`config.mk`:
```
export PLATFORM = ihp-sg13g2
export DESIGN_NAME = id_ex_alu_stage
export DESIGN_NICKNAME = d
export VERILOG_FILES = /design/src/rtl/id_ex_alu_stage.sv
export SDC_FILE = /design/constraint.sdc
export NUM_CORES = 1
export LEC_CHECK = 0
export BUFFER_PORTS_ARGS = -buffer_cell sg13g2_buf_4
export CAP_MARGIN = 25
export CELL_PAD_IN_SITES_DETAIL_PLACEMENT = 2
export CELL_PAD_IN_SITES_GLOBAL_PLACEMENT = 2
export CORE_MARGIN = 20
export CORE_UTILIZATION = 33
export CTS_CLUSTER_DIAMETER = 30
export DETAILED_ROUTE_END_ITERATION = 10
export PLACE_DENSITY_LB_ADDON = 0.3
export SLEW_MARGIN = 40
export SYNTH_ARGS = -nofsm -noshare
export SYNTH_HDL_FRONTEND = slang
export SYNTH_SLANG_ARGS = --single-unit
```
`constraint.sdc`:
```
create_clock -name clk -period 1.9 [get_ports clk]
set_input_delay 0.095 -clock clk [delete_from_list [all_inputs] [get_ports clk]]
set_output_delay 0.095 -clock clk [all_outputs]
set_load 0.05 [all_outputs]
```
`src/rtl/id_ex_alu_stage.sv`:
```
// ---------------------------------------------------------------------------
// id_ex_alu_stage
//
// ID/EX pipeline register that sits directly in front of the EX-stage ALU.
// It captures one decoded instruction from ID and drives the ALU operands.
// Operands are resolved through MEM/WB forwarding, and the stage supports
// both stall and flush.
//
// Parameters
//   DW  datapath / ALU operand width
//   RW  register-address width
//
// Ports
//   clk, rst_n      rising-edge clock, asynchronous active-low reset
//   id_valid        ID presents an instruction
//   id_ready        stage can accept this cycle (!ex_valid | !ex_stall)
//   id_rs_addr      source register for A
//   id_rt_addr      source register for B
//   id_rs_val       register-file value of rs
//   id_rt_val       register-file value of rt
//   id_imm          extended immediate
//   id_use_imm      1: B comes from id_imm; 0: B comes from rt
//   id_aluop        ALU operation code, passed through unchanged
//   id_dst          destination register
//   ex_stall        downstream cannot advance; hold the entry
//   flush           kill the held entry and any incoming one
//   mem_we          MEM-stage write-back port
//   mem_addr        (same port)
//   mem_data        (same port)
//   wb_we           WB-stage write-back port
//   wb_addr         (same port)
//   wb_data         (same port)
//   alu_a, alu_b    forwarded ALU operands (0 when no valid entry)
//   alu_op          stored ALU op (0 when no valid entry)
//   ex_valid        EX entry is valid
//   ex_dst          destination register of the EX entry
// ---------------------------------------------------------------------------
module id_ex_alu_stage #(
  parameter int unsigned DW = 32,
  parameter int unsigned RW = 5
) (
  input  logic          clk,
  input  logic          rst_n,
  input  logic          id_valid,
  output logic          id_ready,
  input  logic [RW-1:0] id_rs_addr,
  input  logic [RW-1:0] id_rt_addr,
  input  logic [DW-1:0] id_rs_val,
  input  logic [DW-1:0] id_rt_val,
  input  logic [DW-1:0] id_imm,
  input  logic          id_use_imm,
  input  logic [2:0]    id_aluop,
  input  logic [RW-1:0] id_dst,
  input  logic          ex_stall,
  input  logic          flush,
  input  logic          mem_we,
  input  logic [RW-1:0] mem_addr,
  input  logic [DW-1:0] mem_data,
  input  logic          wb_we,
  input  logic [RW-1:0] wb_addr,
  input  logic [DW-1:0] wb_data,
  output logic [DW-1:0] alu_a,
  output logic [DW-1:0] alu_b,
  output logic [2:0]    alu_op,
  output logic          ex_valid,
  output logic [RW-1:0] ex_dst
);

  typedef enum logic {
    StEmpty = 1'b0,
    StHeld  = 1'b1
  } state_e;

  state_e        state_q, state_d;
  logic [RW-1:0] rs_addr_q, rs_addr_d;
  logic [RW-1:0] rt_addr_q, rt_addr_d;
  logic [DW-1:0] a_val_q, a_val_d;
  logic [DW-1:0] b_val_q, b_val_d;
  logic [2:0]    op_q, op_d;
  logic [RW-1:0] dst_q, dst_d;

  logic [DW-1:0] fwd_a;
  logic [DW-1:0] fwd_b;
  logic          load;

  // MEM beats WB; register 0 is hard-wired and never forwarded.
  function automatic logic [DW-1:0] forward(
    input logic [RW-1:0] src,
    input logic [DW-1:0] stored,
    input logic          m_we,
    input logic [RW-1:0] m_addr,
    input logic [DW-1:0] m_data,
    input logic          w_we,
    input logic [RW-1:0] w_addr,
    input logic [DW-1:0] w_data
  );
    logic [DW-1:0] res;
    res = stored;
    if (src != '0) begin
      if (m_we && (m_addr == src)) begin
        res = m_data;
      end else if (w_we && (w_addr == src)) begin
        res = w_data;
      end
    end
    return res;
  endfunction

  assign ex_valid = (state_q == StHeld);
  assign id_ready = !ex_valid || !ex_stall;
  assign load     = id_valid && id_ready && !flush;

  always_comb begin
    fwd_a = forward(rs_addr_q, a_val_q, mem_we, mem_addr, mem_data, wb_we, wb_addr, wb_data);
    fwd_b = forward(rt_addr_q, b_val_q, mem_we, mem_addr, mem_data, wb_we, wb_addr, wb_data);
  end

  // Next-state and datapath update.
  always_comb begin
    state_d   = state_q;
    rs_addr_d = rs_addr_q;
    rt_addr_d = rt_addr_q;
    a_val_d   = a_val_q;
    b_val_d   = b_val_q;
    op_d      = op_q;
    dst_d     = dst_q;

    if (flush) begin
      state_d = StEmpty;
    end else if (load) begin
      state_d   = StHeld;
      rs_addr_d = id_rs_addr;
      a_val_d   = id_rs_val;
      op_d      = id_aluop;
      dst_d     = id_dst;
      if (id_use_imm) begin
        // Address 0 disables B forwarding so the immediate is never replaced.
        rt_addr_d = '0;
        b_val_d   = id_imm;
      end else begin
        rt_addr_d = id_rt_addr;
        b_val_d   = id_rt_val;
      end
    end else begin
      unique case (state_q)
        StHeld: begin
          if (ex_stall) begin
            // Sticky refresh: a producer that retires while we are stalled
            // would otherwise vanish from the forwarding network.
            state_d = StHeld;
            a_val_d = fwd_a;
            b_val_d = fwd_b;
          end else begin
            state_d = StEmpty;
          end
        end
        default: state_d = StEmpty;
      endcase
    end
  end

  always_ff @(posedge clk or negedge rst_n) begin
    if (!rst_n) begin
      state_q   <= StEmpty;
      rs_addr_q <= '0;
      rt_addr_q <= '0;
      a_val_q   <= '0;
      b_val_q   <= '0;
      op_q      <= '0;
      dst_q     <= '0;
    end else begin
      state_q   <= state_d;
      rs_addr_q <= rs_addr_d;
      rt_addr_q <= rt_addr_d;
      a_val_q   <= a_val_d;
      b_val_q   <= b_val_d;
      op_q      <= op_d;
      dst_q     <= dst_d;
    end
  end

  // ALU inputs are quiet whenever no valid entry is held.
  always_comb begin
    alu_a  = '0;
    alu_b  = '0;
    alu_op = '0;
    if (ex_valid) begin
      alu_a  = fwd_a;
      alu_b  = fwd_b;
      alu_op = op_q;
    end
  end

  assign ex_dst = dst_q;

endmodule
```
==> summary.txt, run 1 <==
Run status
  – Failing checks: max-fanout violations
  – Status: complete, but fails checks

Timing
  – Final Skew: 5.47 ps
  – Fmax: 532 MHz
  – Tightest Pin Transition: 314 ps
  – Hold_ws: 41.1 ps
  – Max-fanout violation count: 1
  – RSZ-0062 raised after global routing: true
  – Final Hold Fails: 0
  – Slew Limit Headroom: 0.875
  – Period minus WS final: 1880 ps
  – Final Max Slew Viols: 0
  – Part of the cycle the worst path needs: 0.990
  – Setup-failing EPs final: 0

Setup path
  – Family with the most delay on the worst path: simple AND/OR/NAND/NOR gates
  – CP required: approximately 1800 ps
  – CP Launch Type: flip-flop
  – Worst-path maximum fanout: 6
  – Worst reg2reg path depth: 14
  – CP Cell Sequence: xor2_1 > nor4_2 > nand3_1 > nor2_2 > buf_8 > buf_2 > a22oi_1 > a21oi_1 > buf_4
  – Critical path type: reg2out
  – Arrival @ worst endpoint: between 1500 and 2000 ps
  – Worst path slowest cell: dfrbpq_2
  – CP peak stage delay: 210 ps
  – WP buf/inv: 3
  – Stages on the worst setup path: 9
  – Setup crit end kind: output port

CTS
  – Max H-tree Level: 4
  – Root Buffer: buf_8
  – Worst-path clk slew: ~30 ps
  – Max clock buf depth: 2
  – CTS tree: built
  – Clk sinks: 83
  – Worst-Skew Late Latency: ~300 ps
  – CTS Buf Count: 17

Floorplanning
  – Die width: about 220 um
  – Core Region: approximately 0.033 sq mm
  – Tapcells: 0
  – Vert. Die Dim: between 200 and 250 um
  – Ports: 270
  – Initial core utilization: 0.337
  – Die ar.: between 0.05 and 0.06 sq mm
  – Rows: 48

Global routing
  – Initial antenna violation count: 0
  – GRT Total Usage: 0.116
  – GRT busiest layer: Metal2
  – GR Util Metal4: 0.00984
  – Metal3 usage: 0.183
  – GR Overflow Total: 0
  – Largest net degree at the start of global routing: 17
  – First-pass GRT wire length: about 65 mm
  – Vias in the first global route: about 8,300
  – GR Layer Usage Metal2: 0.281

Power
  – Worst vdd ir: around 0.020 V
  – Combinational share of power: 0.299
  – Clk network pwr share: 0.270
  – Sw Ratio: 0.280
  – Switch Pwr: roughly 2 mW
  – Pwr Density: about 400 mW/mm^2
  – Reg power frac: 0.431
  – Pint: between 5 and 6 mW
  – Leak Pwr: 1110 nW

Drt
  – Initial DRC Count: around 460
  – Metal4 wire len: 2.07 mm
  – Metal2 WL: around 25 mm
  – DR WL/cell: ~38 um
  – Mean number of vias per cell: 6.30
  – Routed Antenna Nets: 0
  – Detailed Routing Iterations Pass 1: 4
  – WL Metal3: about 21 mm
  – DR vias: roughly 8,000
  – DRT Wirelength: ~48 mm
  – DR DRC count: 0

Synthesis
  – Cell count after synthesis: 819
  – Synthesis-stage register bit count: a little over 80
  – Dominant cells by area after synthesis: dfrbpq_1, o21ai_1, a21oi_1, mux2_1, a22oi_1
  – Yosys top cell by area: dfrbpq_1
  – Avg Cell Area, Syn: between 10 and 15 sq um
  – Register area share after synthesis: 0.361
  – Ys Warns: 1
  – Post-synth top area share: 0.361
  – Yosys cell types: 27
  – Post-Syn Area: approximately 0.011 sq mm
  – Mapped Nets: 1,015

Layout
  – Post-route cell area: between 0.015 and 0.02 sq mm
  – Nets: between 1,000 and 1,500
  – Reg area: about 0.004 sq mm
  – Number of fillers in the final layout: ~2,100
  – Area grow syn2layout: 59.2%
  – Ant diodes: 0
  – Multi-input gate area in the final layout: between 0.006 and 0.007 sq mm
  – Share of layout cells above drive strength 1: 0.321

Min path
  – Hold path cells: 3
  – Hold crit path type: in2reg

Placed design
  – Placed Area: approximately 0.016 sq mm
  – Port bufs: approximately 270
  – Placer congestion estimate: between 0.5 and 0.6
  – Final HPWL DP: between 30 and 40 mm

Job
  – Max-cap violation count: 0
-- worst reg2reg max path: cells and delay by family, from the launching register on --
kind	cells	stage delay (ps)
compound gates	2	260
xor+xnor	1	110
buf+inv	8	660
flops	1	210
simple gates	3	470
-- stage by stage --
step	total power [mW]	TNS [ps]	instances	utilization	setup slack (ps)
2_1_floorplan	4.05	0	819	-	275
3_3_place_gp	4.80	0	1155	0.466	256
3_5_place_dp	4.86	0	1155	0.466	214
4_1_cts	6.83	0	1209	0.503	7.92
5_1_grt	7.38	-1330	1253	0.537	-84.4
6_report	7.11	0	1253	0.537	19.4
-- registers in the layout (all words and copies together) (netlist names) --
| signal | count |
|---|---|
| a_val_q | 32 |
| b_val_q | 32 |
| ex_dst | 5 |
| rs_addr_q | 5 |
| rt_addr_q | 5 |
| op_q | 3 |
| ex_valid | 1 |
-- cells in the mapped netlist --
| cell type | n |
|---|---|
| o21ai_1 | 102 |
| a21oi_1 | 97 |
| dfrbpq_1 | 83 |
| and2_1 | 71 |
| nand2_1 | 71 |
| a22oi_1 | 65 |
| buf_1 | 48 |
| mux2_1 | 45 |
| nand2b_1 | 38 |
| inv_1 | 34 |
| nor2_1 | 33 |
| or2_1 | 33 |
| a221oi_1 | 32 |
| buf_2 | 22 |
| xor2_1 | 16 |
| buf_4 | 7 |
| nor4_1 | 5 |
| xnor2_1 | 4 |
| buf_8 | 3 |
| nand4_1 | 2 |
| nor2_2 | 2 |
| and3_1 | 1 |
| nand2_2 | 1 |
| nand3_1 | 1 |
| nor2b_1 | 1 |
| nor4_2 | 1 |
| or3_1 | 1 |
-- placed cells by master, fill, tap and decap left out, drive strengths merged --
cell / n
nor2b: 1
nand2b: 38
nand2: 72
dlygate4sd3: 19
or2: 33
buf: 482
and2: 71
nand4: 2
dfrbpq: 83
inv: 47
a22oi: 65
nor4: 6
nand3: 1
a221oi: 32
xor2: 16
o21ai: 102
and3: 1
nor2: 35
a21oi: 97
xnor2: 4
or3: 1
mux2: 45
-- kinds of logic (layout without fill, tap and decap cells) --
family	Yosys count	after routing	share of synthesized area
compound gates	296	296	0.264
simple gates	261	261	0.197
buf+inv	114	548	0.0803
flops	83	83	0.361
mux	45	45	0.0724
xor+xnor	20	20	0.0258
-- what timing repair did --
action	4_1_cts	5_1_grt
resized for setup	16	124
setup buffers	7	44
pin swaps	4	43
setup endpoints to repair	39	93
hold endpoints to repair	17	3
hold buffers	17	2
gates cloned	0	0
-- power by group through the flow --
stage | Sequential, mW | Combinational, mW | Clock [mW]
detailed placement | 3.05 | 1.80 | 0
global placement | 3.04 | 1.76 | 0
floorplan | 3.03 | 1.02 | 0
CTS | 3.04 | 1.87 | 1.91
finish | 3.06 | 2.12 | 1.92
global route | 3.10 | 2.28 | 2.00
-- per-layer routing --
metal	part of all wire	vias up
Metal5	0	-
Metal4	0.043	0
Metal3	0.43	196
Metal2	0.52	3890
Metal1	-	3807
-- area by class of cell --
class | instances | area share
Timing Repair Buffer | 484 | 0.349
Sequential cell | 83 | 0.227
Inverter | 34 | 0.0103
Clock inverter | 13 | 0.00394
Multi-Input combinational cell | 622 | 0.368
Clock buffer | 17 | 0.0418
-- final timing paths --
| kind | startpoint | end | slack, ps |
|---|---|---|---|
| min in group asynchronous | rst_n | rt_addr_q[3] | 380 |
| max | rt_addr_q[3] | alu_b[13] | 20 |
| max reg2reg | rt_addr_q[3] | b_val_q[14] | 50 |
| max in group asynchronous | rst_n | a_val_q[21] | 890 |
| min | id_rt_val[19] | b_val_q[19] | 40 |
| min reg2reg | a_val_q[25] | a_val_q[25] | 310 |
No activity file was read; power rests on OpenSTA's default activity.
==> run 2: changes to the inputs <==
CTS_BUF_LIST = sg13g2_buf_8   (was not set)
CTS_CLUSTER_DIAMETER = 50   (was 30)
==> run 2 against run 1 <==
Effect of this change:
- the run still ends with max-fanout violations unresolved
- non-clock buffer count down 43
- die area unchanged
- core utilization down 4.3 points
- sequential share of layout area up 1.9 points
- maximum frequency up 3.6%
- cell count down 3.4%
- hold slack worse by 5.4 ps
- combinational power down 11%
- clock skew up 3.1 ps
- count of clock-buffer cells in the layout unchanged
- critical path type unchanged
- largest cell class unchanged
==> summary.txt, run 2 (synthesis gave the netlist of run 1 again) <==
Run status
  – Status: complete, but fails checks
  – Failing checks: max-fanout violations

Floorplanning
  – Vert. Die Dim: 225 um (unchanged)
  – Core Region: 0.0334 sq mm (unchanged)
  – Die ar.: 0.0505 sq mm (unchanged)
  – Die width: 225 um (unchanged)
  – Rows: 48 (unchanged)
  – Tapcells: 0 (unchanged)
  – Ports: 270 (unchanged)
  – Initial core utilization: 0.337 (unchanged)

Global routing
  – GR Util Metal4: 0.00561 (-0.00423)
  – Largest net degree at the start of global routing: 17 (unchanged)
  – GR Layer Usage Metal2: 0.266 (-0.0154)
  – GRT Total Usage: 0.111 (-0.00457)
  – GR Overflow Total: 0 (unchanged)
  – Metal3 usage: 0.182 (-0.000873)
  – GRT busiest layer: Metal2
  – First-pass GRT wire length: 62.7 mm (-3.8%)
  – Initial antenna violation count: 0 (unchanged)
  – Vias in the first global route: 8,233 (-1.3%)

CTS
  – Clk sinks: 83 (unchanged)
  – CTS Buf Count: 17 (unchanged)
  – Max H-tree Level: 4 (unchanged)
  – CTS tree: built
  – Root Buffer: buf_8
  – Max clock buf depth: 2 (unchanged)
  – Worst-path clk slew: 30 ps (about the same)
  – Hold_buf cts: 0 (-17)
  – Worst-Skew Late Latency: 240 ps (-60 ps)

Layout
  – Commonest cells after routing, fill and taps aside: buf_4, buf_1, o21ai_1
  – Share of layout cells above drive strength 1: 0.283 (-0.0382)
  – Final core utilization: 0.493 (-0.0433)
  – Most common cell after layout, fill and taps aside: buf_4
  – Area grow syn2layout: 46.3%
  – Top flop regs: a_val_q x32, b_val_q x32
  – Ant diodes: 0 (unchanged)
  – Nets: 1,395 (-3.0%)

Drt
  – DR DRC count: 0 (unchanged)
  – WL Metal3: 19.8 mm (-5.0%)
  – Detailed Routing Iterations Pass 1: 6 (+2)
  – DR WL/cell: 36.0 um (-6.4%)
  – Routed Antenna Nets: 0 (unchanged)
  – DRT Wirelength: 43.5 mm (-9.6%)
  – Metal2 WL: 22.4 mm (-11%)
  – Metal4 wire len: 1.35 mm (-35%)
  – Initial DRC Count: 397 (-14%)
  – DR vias: 7,364 (-6.7%)
  – Mean number of vias per cell: 6.09 (-3.4%)

Setup path
  – RR Startpoint: rs_addr_q[1]
  – Arrival @ worst endpoint: 1720 ps (-70 ps)
  – Reg-to-Reg End: a_val_q[4]
  – Setup crit end kind: output port
  – R2R Setup Slk: 220 ps (+170 ps)
  – CP Launch Type: flip-flop
  – CP required: 1800 ps (about the same)
  – Critical path type: reg2out
  – Worst reg2reg path depth: 8 (-6)
  – Worst-path maximum fanout: 8 (+2)

Placed design
  – Final HPWL DP: 36.0 mm (unchanged)
  – Port bufs: 269 (unchanged)
  – Placer congestion estimate: 0.585 (unchanged)
  – Post-Place Setup Slack: 214 ps (unchanged)

Min path
  – HP Start: id_rt_addr[4]
  – Hold path cells: 3 (unchanged)
  – Hold crit path type: in2reg
  – Min-Delay Endpoint: rt_addr_q[4]

Timing
  – Period minus WS final: 1810 ps (-65.7 ps)
  – Hold_ws: 35.7 ps (-5.43 ps)
  – Max-fanout violation count: 1 (unchanged)
  – Final Hold Fails: 0 (unchanged)
  – Setup-failing EPs final: 0 (unchanged)
  – Setup tns final: 0 ps (unchanged)
  – Final Max Slew Viols: 0 (unchanged)
  – Tightest Pin Transition: 295 ps (-18.9 ps)
  – Final Skew: 8.52 ps (+3.06 ps)
  – Part of the cycle the worst path needs: 0.955 (-0.0346)
  – Slew Limit Headroom: 0.882 (+0.00753)
  – Setup ws final: 85.1 ps (+65.7 ps)
  – Fmax: 551 MHz (+3.6%)

Power
  – Pwr Density: 371 mW/mm^2 (-6.3%)
  – Power, Total: 6.12 mW (-14%)
  – Leak Pwr: 1160 nW (+4.2%)
  – Worst vdd ir: 0.00794 V (-60%)

Job
  – Max-cap violation count: 0 (unchanged)
## run 2: timing repair
item,CTS,global route
pin swaps,3,24
endpoints found under the setup margin,37,70
gates resized for setup,7,40
setup buffers,5,20
cloned,0,0
## run 2: metrics by stage
| step | std cells | cell area (sq um) |
|---|---|---|
| after floorplan | 819 | 11300 |
| after global placement | 1155 | 15600 |
| after detailed placement | 1155 | 15600 |
| after CTS | 1190 | 16100 |
| after global routing | 1210 | 16500 |
| final | 1210 | 16500 |
## run 2: final cells by class
cell class | instances | area (sq um)
multi-input cells | 622 | 6370
flip-flops and latches | 83 | 4070
clock inverters | 13 | 70.8
repair buffers | 441 | 5400
fillers | 2214 | 16900
clock buffers | 17 | 401
inverters | 34 | 185
## run 2: how the worst max path moves through the flow
stage,startpoint,to,slack [ps],cells after the start
2_1_floorplan,ex_valid,a_val_q[22],280,11
3_3_place_gp,rt_addr_q[3],alu_b[21],260,9
3_5_place_dp,rs_addr_q[1],alu_a[23],210,9
4_1_cts,rt_addr_q[3],alu_b[21],7,10
5_1_grt,rt_addr_q[3],alu_b[20],-40,9
6_report,rs_addr_q[1],alu_a[8],90,9
## run 2: report_power, final
part / internal [mW] / switching, mW / total, mW
Clock: 0.673 / 0.517 / 1.19
Combinational: 0.847 / 1.04 / 1.89
Sequential: 2.86 / 0.188 / 3.05
Total: 4.38 / 1.74 / 6.12
## run 2: layer usage
layer | share of wire | up-vias
Metal1 | - | 3714
Metal5 | 0 | -
Metal3 | 0.45 | 118
Metal2 | 0.51 | 3532
Metal4 | 0.031 | 0
## run 2: critical path: stages (launching register included)
cell	delay, ps
dfrbpq_1	220
xor2_1	130
nor4_2	190
a22oi_1	190
nor2_2	100
buf_8	90
buf_1	170
nand2_1	100
a21oi_1	130
buf_4	170
==> run 3: changes to the inputs <==
PLACE_DENSITY_LB_ADDON = 0.2   (was 0.3)
==> run 3 against run 2 <==
Effect of this change:
- the flow still finishes with violations (max-fanout violations)
- power increased by 0.57%
- via count increased by 0.23%
- count of clock-buffer cells in the layout unchanged
- combinational power about the same
- critical path depth increased by 5
- cell count decreased by 0.41%
- clock skew decreased by 1.6 ps
- core utilization increased by 0.17 points
==> summary.txt, run 3 (synthesis gave the netlist of run 1 again) <==
Job
  – Max-cap violation count: 0 (unchanged)

Floorplanning
  – Die ar.: 0.0505 sq mm (unchanged)
  – Core Region: 0.0334 sq mm (unchanged)
  – Rows: 48 (unchanged)
  – Tapcells: 0 (unchanged)
  – Initial core utilization: 0.337 (unchanged)
  – Ports: 270 (unchanged)
  – Vert. Die Dim: 225 um (unchanged)
  – Die width: 225 um (unchanged)

Setup path
  – RR Startpoint: rt_addr_q[2]
  – Setup crit end kind: flip-flop
  – CP peak stage delay: 200 ps (-20 ps)
  – Worst reg2reg path depth: 14 (+6)
  – CP Cell Sequence: xor2_1 > nor4_2 > nand3_1 > nor2_2 > buf_8 > buf_1 > a22oi_1 > buf_2 > buf_1 > buf_1 > buf_1 > buf_1 > buf_1 > a221oi_1
  – CP Launch Type: flip-flop
  – Stages on the worst setup path: 14 (+5)
  – R2R Setup Slk: 100 ps (-120 ps)
  – CP required: 2000 ps (+200 ps)
  – Arrival @ worst endpoint: 1900 ps (+180 ps)
  – Critical path type: reg2reg
  – Reg-to-Reg End: b_val_q[6]
  – Crit-path most repeated cell: buf_1
  – Family with the most delay on the worst path: buffers and inverters
  – WP buf/inv: 8 (+5)
  – Worst path slowest cell: dfrbpq_2
  – Worst-path maximum fanout: 5 (-3)

Layout
  – Number of fillers in the final layout: 2,237 (+1.0%)
  – Commonest cells after routing, fill and taps aside: buf_4, buf_1, o21ai_1
  – Ant diodes: 0 (unchanged)
  – Final std cells w/o fill: 1,205 (-0.41%)
  – Area grow syn2layout: 46.8%
  – Top flop regs: a_val_q x32, b_val_q x32
  – Nets: 1,390 (-0.36%)
  – Most common cell after layout, fill and taps aside: buf_4
  – Post-route cell area: 0.0166 sq mm (+0.34%)
  – Share of layout cells above drive strength 1: 0.291 (+0.00864)

Power
  – Power, Total: 6.16 mW (+0.57%)
  – Worst vdd ir: 0.00598 V (-25%)
  – Reg power frac: 0.495 (-0.002)
  – Sw Ratio: 0.288 (+0.00319)
  – Leak Pwr: 1160 nW (about the same)
  – Combinational share of power: 0.309 (about the same)
  – Clk network pwr share: 0.196 (+0.002)
  – Pint: 4.38 mW (+0.13%)
  – Switch Pwr: 1.77 mW (+1.7%)
  – Pwr Density: 372 mW/mm^2 (+0.23%)

CTS
  – Worst-path clk slew: 40 ps (about the same)
  – Max clock buf depth: 2 (unchanged)
  – Root Buffer: buf_8
  – Clk sinks: 83 (unchanged)
  – Worst-Skew Late Latency: 240 ps (about the same)
  – Hold_buf cts: 0 (unchanged)
  – Max H-tree Level: 4 (unchanged)
  – CTS Buf Count: 17 (unchanged)
  – CTS tree: built

Min path
  – Min-Delay Endpoint: rt_addr_q[3]
  – Hold path cells: 3 (unchanged)
  – HP Start: id_rt_addr[3]
  – Hold crit path type: in2reg

Timing
  – Setup-failing EPs final: 0 (unchanged)
  – Slew Limit Headroom: 0.900 (+0.0176)
  – Part of the cycle the worst path needs: 0.946 (-0.00905)
  – RSZ-0062 raised after global routing: true
  – Final Hold Fails: 0 (unchanged)
  – Final Max Slew Viols: 0 (unchanged)
  – Max-fanout violation count: 1 (unchanged)
  – Tightest Pin Transition: 250 ps (-44.2 ps)
  – Fmax: 556 MHz (+0.96%)
  – Final Skew: 6.94 ps (-1.59 ps)
  – Period minus WS final: 1800 ps (-17.2 ps)

Drt
  – Routed Antenna Nets: 0 (unchanged)
  – Metal4 wire len: 987 um (-27%)
  – WL Metal3: 20.1 mm (+1.9%)
  – Metal2 WL: 22.6 mm (+0.74%)
  – DR WL/cell: 36.2 um (+0.82%)
  – DR vias: 7,381 (+0.23%)
  – DR DRC count: 0 (unchanged)
  – Initial DRC Count: 344 (-13%)
  – DRT Wirelength: 43.7 mm (+0.40%)
  – Mean number of vias per cell: 6.13 (+0.65%)
  – Uppermost routed layer: Metal4
  – Detailed Routing Iterations Pass 1: 4 (-2)

Global routing
  – Largest net degree at the start of global routing: 17 (unchanged)
  – GRT Total Usage: 0.110 (-0.00121)
  – Vias in the first global route: 8,072 (-2.0%)
  – Initial antenna violation count: 0 (unchanged)
  – First-pass GRT wire length: 61.6 mm (-1.7%)
  – GR Overflow Total: 0 (unchanged)

Run status
  – Failing checks: max-fanout violations
  – Status: complete, but fails checks

Placed design
  – Placed Area: 0.0155 sq mm (-0.45%)
  – Placer congestion estimate: 0.576 (-1.6%)
  – Final HPWL DP: 36.0 mm (+0.24%)
  – Dpl cells: 1,143 (-1.0%)
  – Port bufs: 269 (unchanged)
-- run 3: area by class of cell --
type | instances | area, sq um | share of cell area
clock inverter | 13 | 70.8 | 0.00428
multi-input combinational | 622 | 6410 | 0.387
timing repair buffer | 436 | 5410 | 0.327
inverter | 34 | 185 | 0.0112
clock buffer | 17 | 401 | 0.0242
sequential | 83 | 4080 | 0.246
-- run 3: repair_timing --
| item | 4_1_cts | 5_1_grt |
|---|---|---|
| endpoints found under the hold margin | 0 | 0 |
| pin swaps | 2 | 31 |
| setup buffers | 5 | 29 |
| gates resized for setup | 8 | 51 |
| endpoints found under the setup margin | 48 | 61 |
-- run 3: worst max-delay path by stage --
stage                        to    startpoint  slack [ps]
finish               b_val_q[6]  rt_addr_q[2]         100
global placement    a_val_q[10]  rs_addr_q[0]         220
floorplan           a_val_q[22]      ex_valid         280
CTS                   alu_b[26]  rt_addr_q[1]          -8
global route          alu_b[26]  rt_addr_q[1]         -40
detailed placement    alu_b[26]  rt_addr_q[1]         120
-- run 3: layer usage --
layer / up-vias / GRT usage
Metal4: 0 / 0.00397
Metal2: 3569 / 0.263
Metal1: 3705 / -
Metal5: - / 0
Metal3: 107 / 0.181
-- run 3: stage by stage --
stage	setup TNS (ps)	util	hold WS (ps)	worst slack (ps)
after floorplan	0	-	192	275
after global placement	0	0.464	273	224
after detailed placement	0	0.464	279	123
after CTS	-7.96	0.480	12.0	-7.96
after global routing	-245	0.495	17.2	-39.8
final	0	0.495	33.9	102
-- run 3: power groups by stage --
stage | Clock [mW] | Combinational, mW | Sequential, mW
3_5_place_dp | 0 | 1.80 | 3.06
5_1_grt | 1.30 | 2.06 | 3.08
4_1_cts | 1.22 | 1.83 | 3.04
6_report | 1.20 | 1.91 | 3.05
2_1_floorplan | 0 | 1.02 | 3.03
3_3_place_gp | 0 | 1.76 | 3.04
-- run 3: worst min-delay path, delay by kind of cell --
kind	cells	cell delay (ps)
AOI/OAI and AO/OA	1	50
buffers and inverters	1	60
and+or+nand+nor	1	40
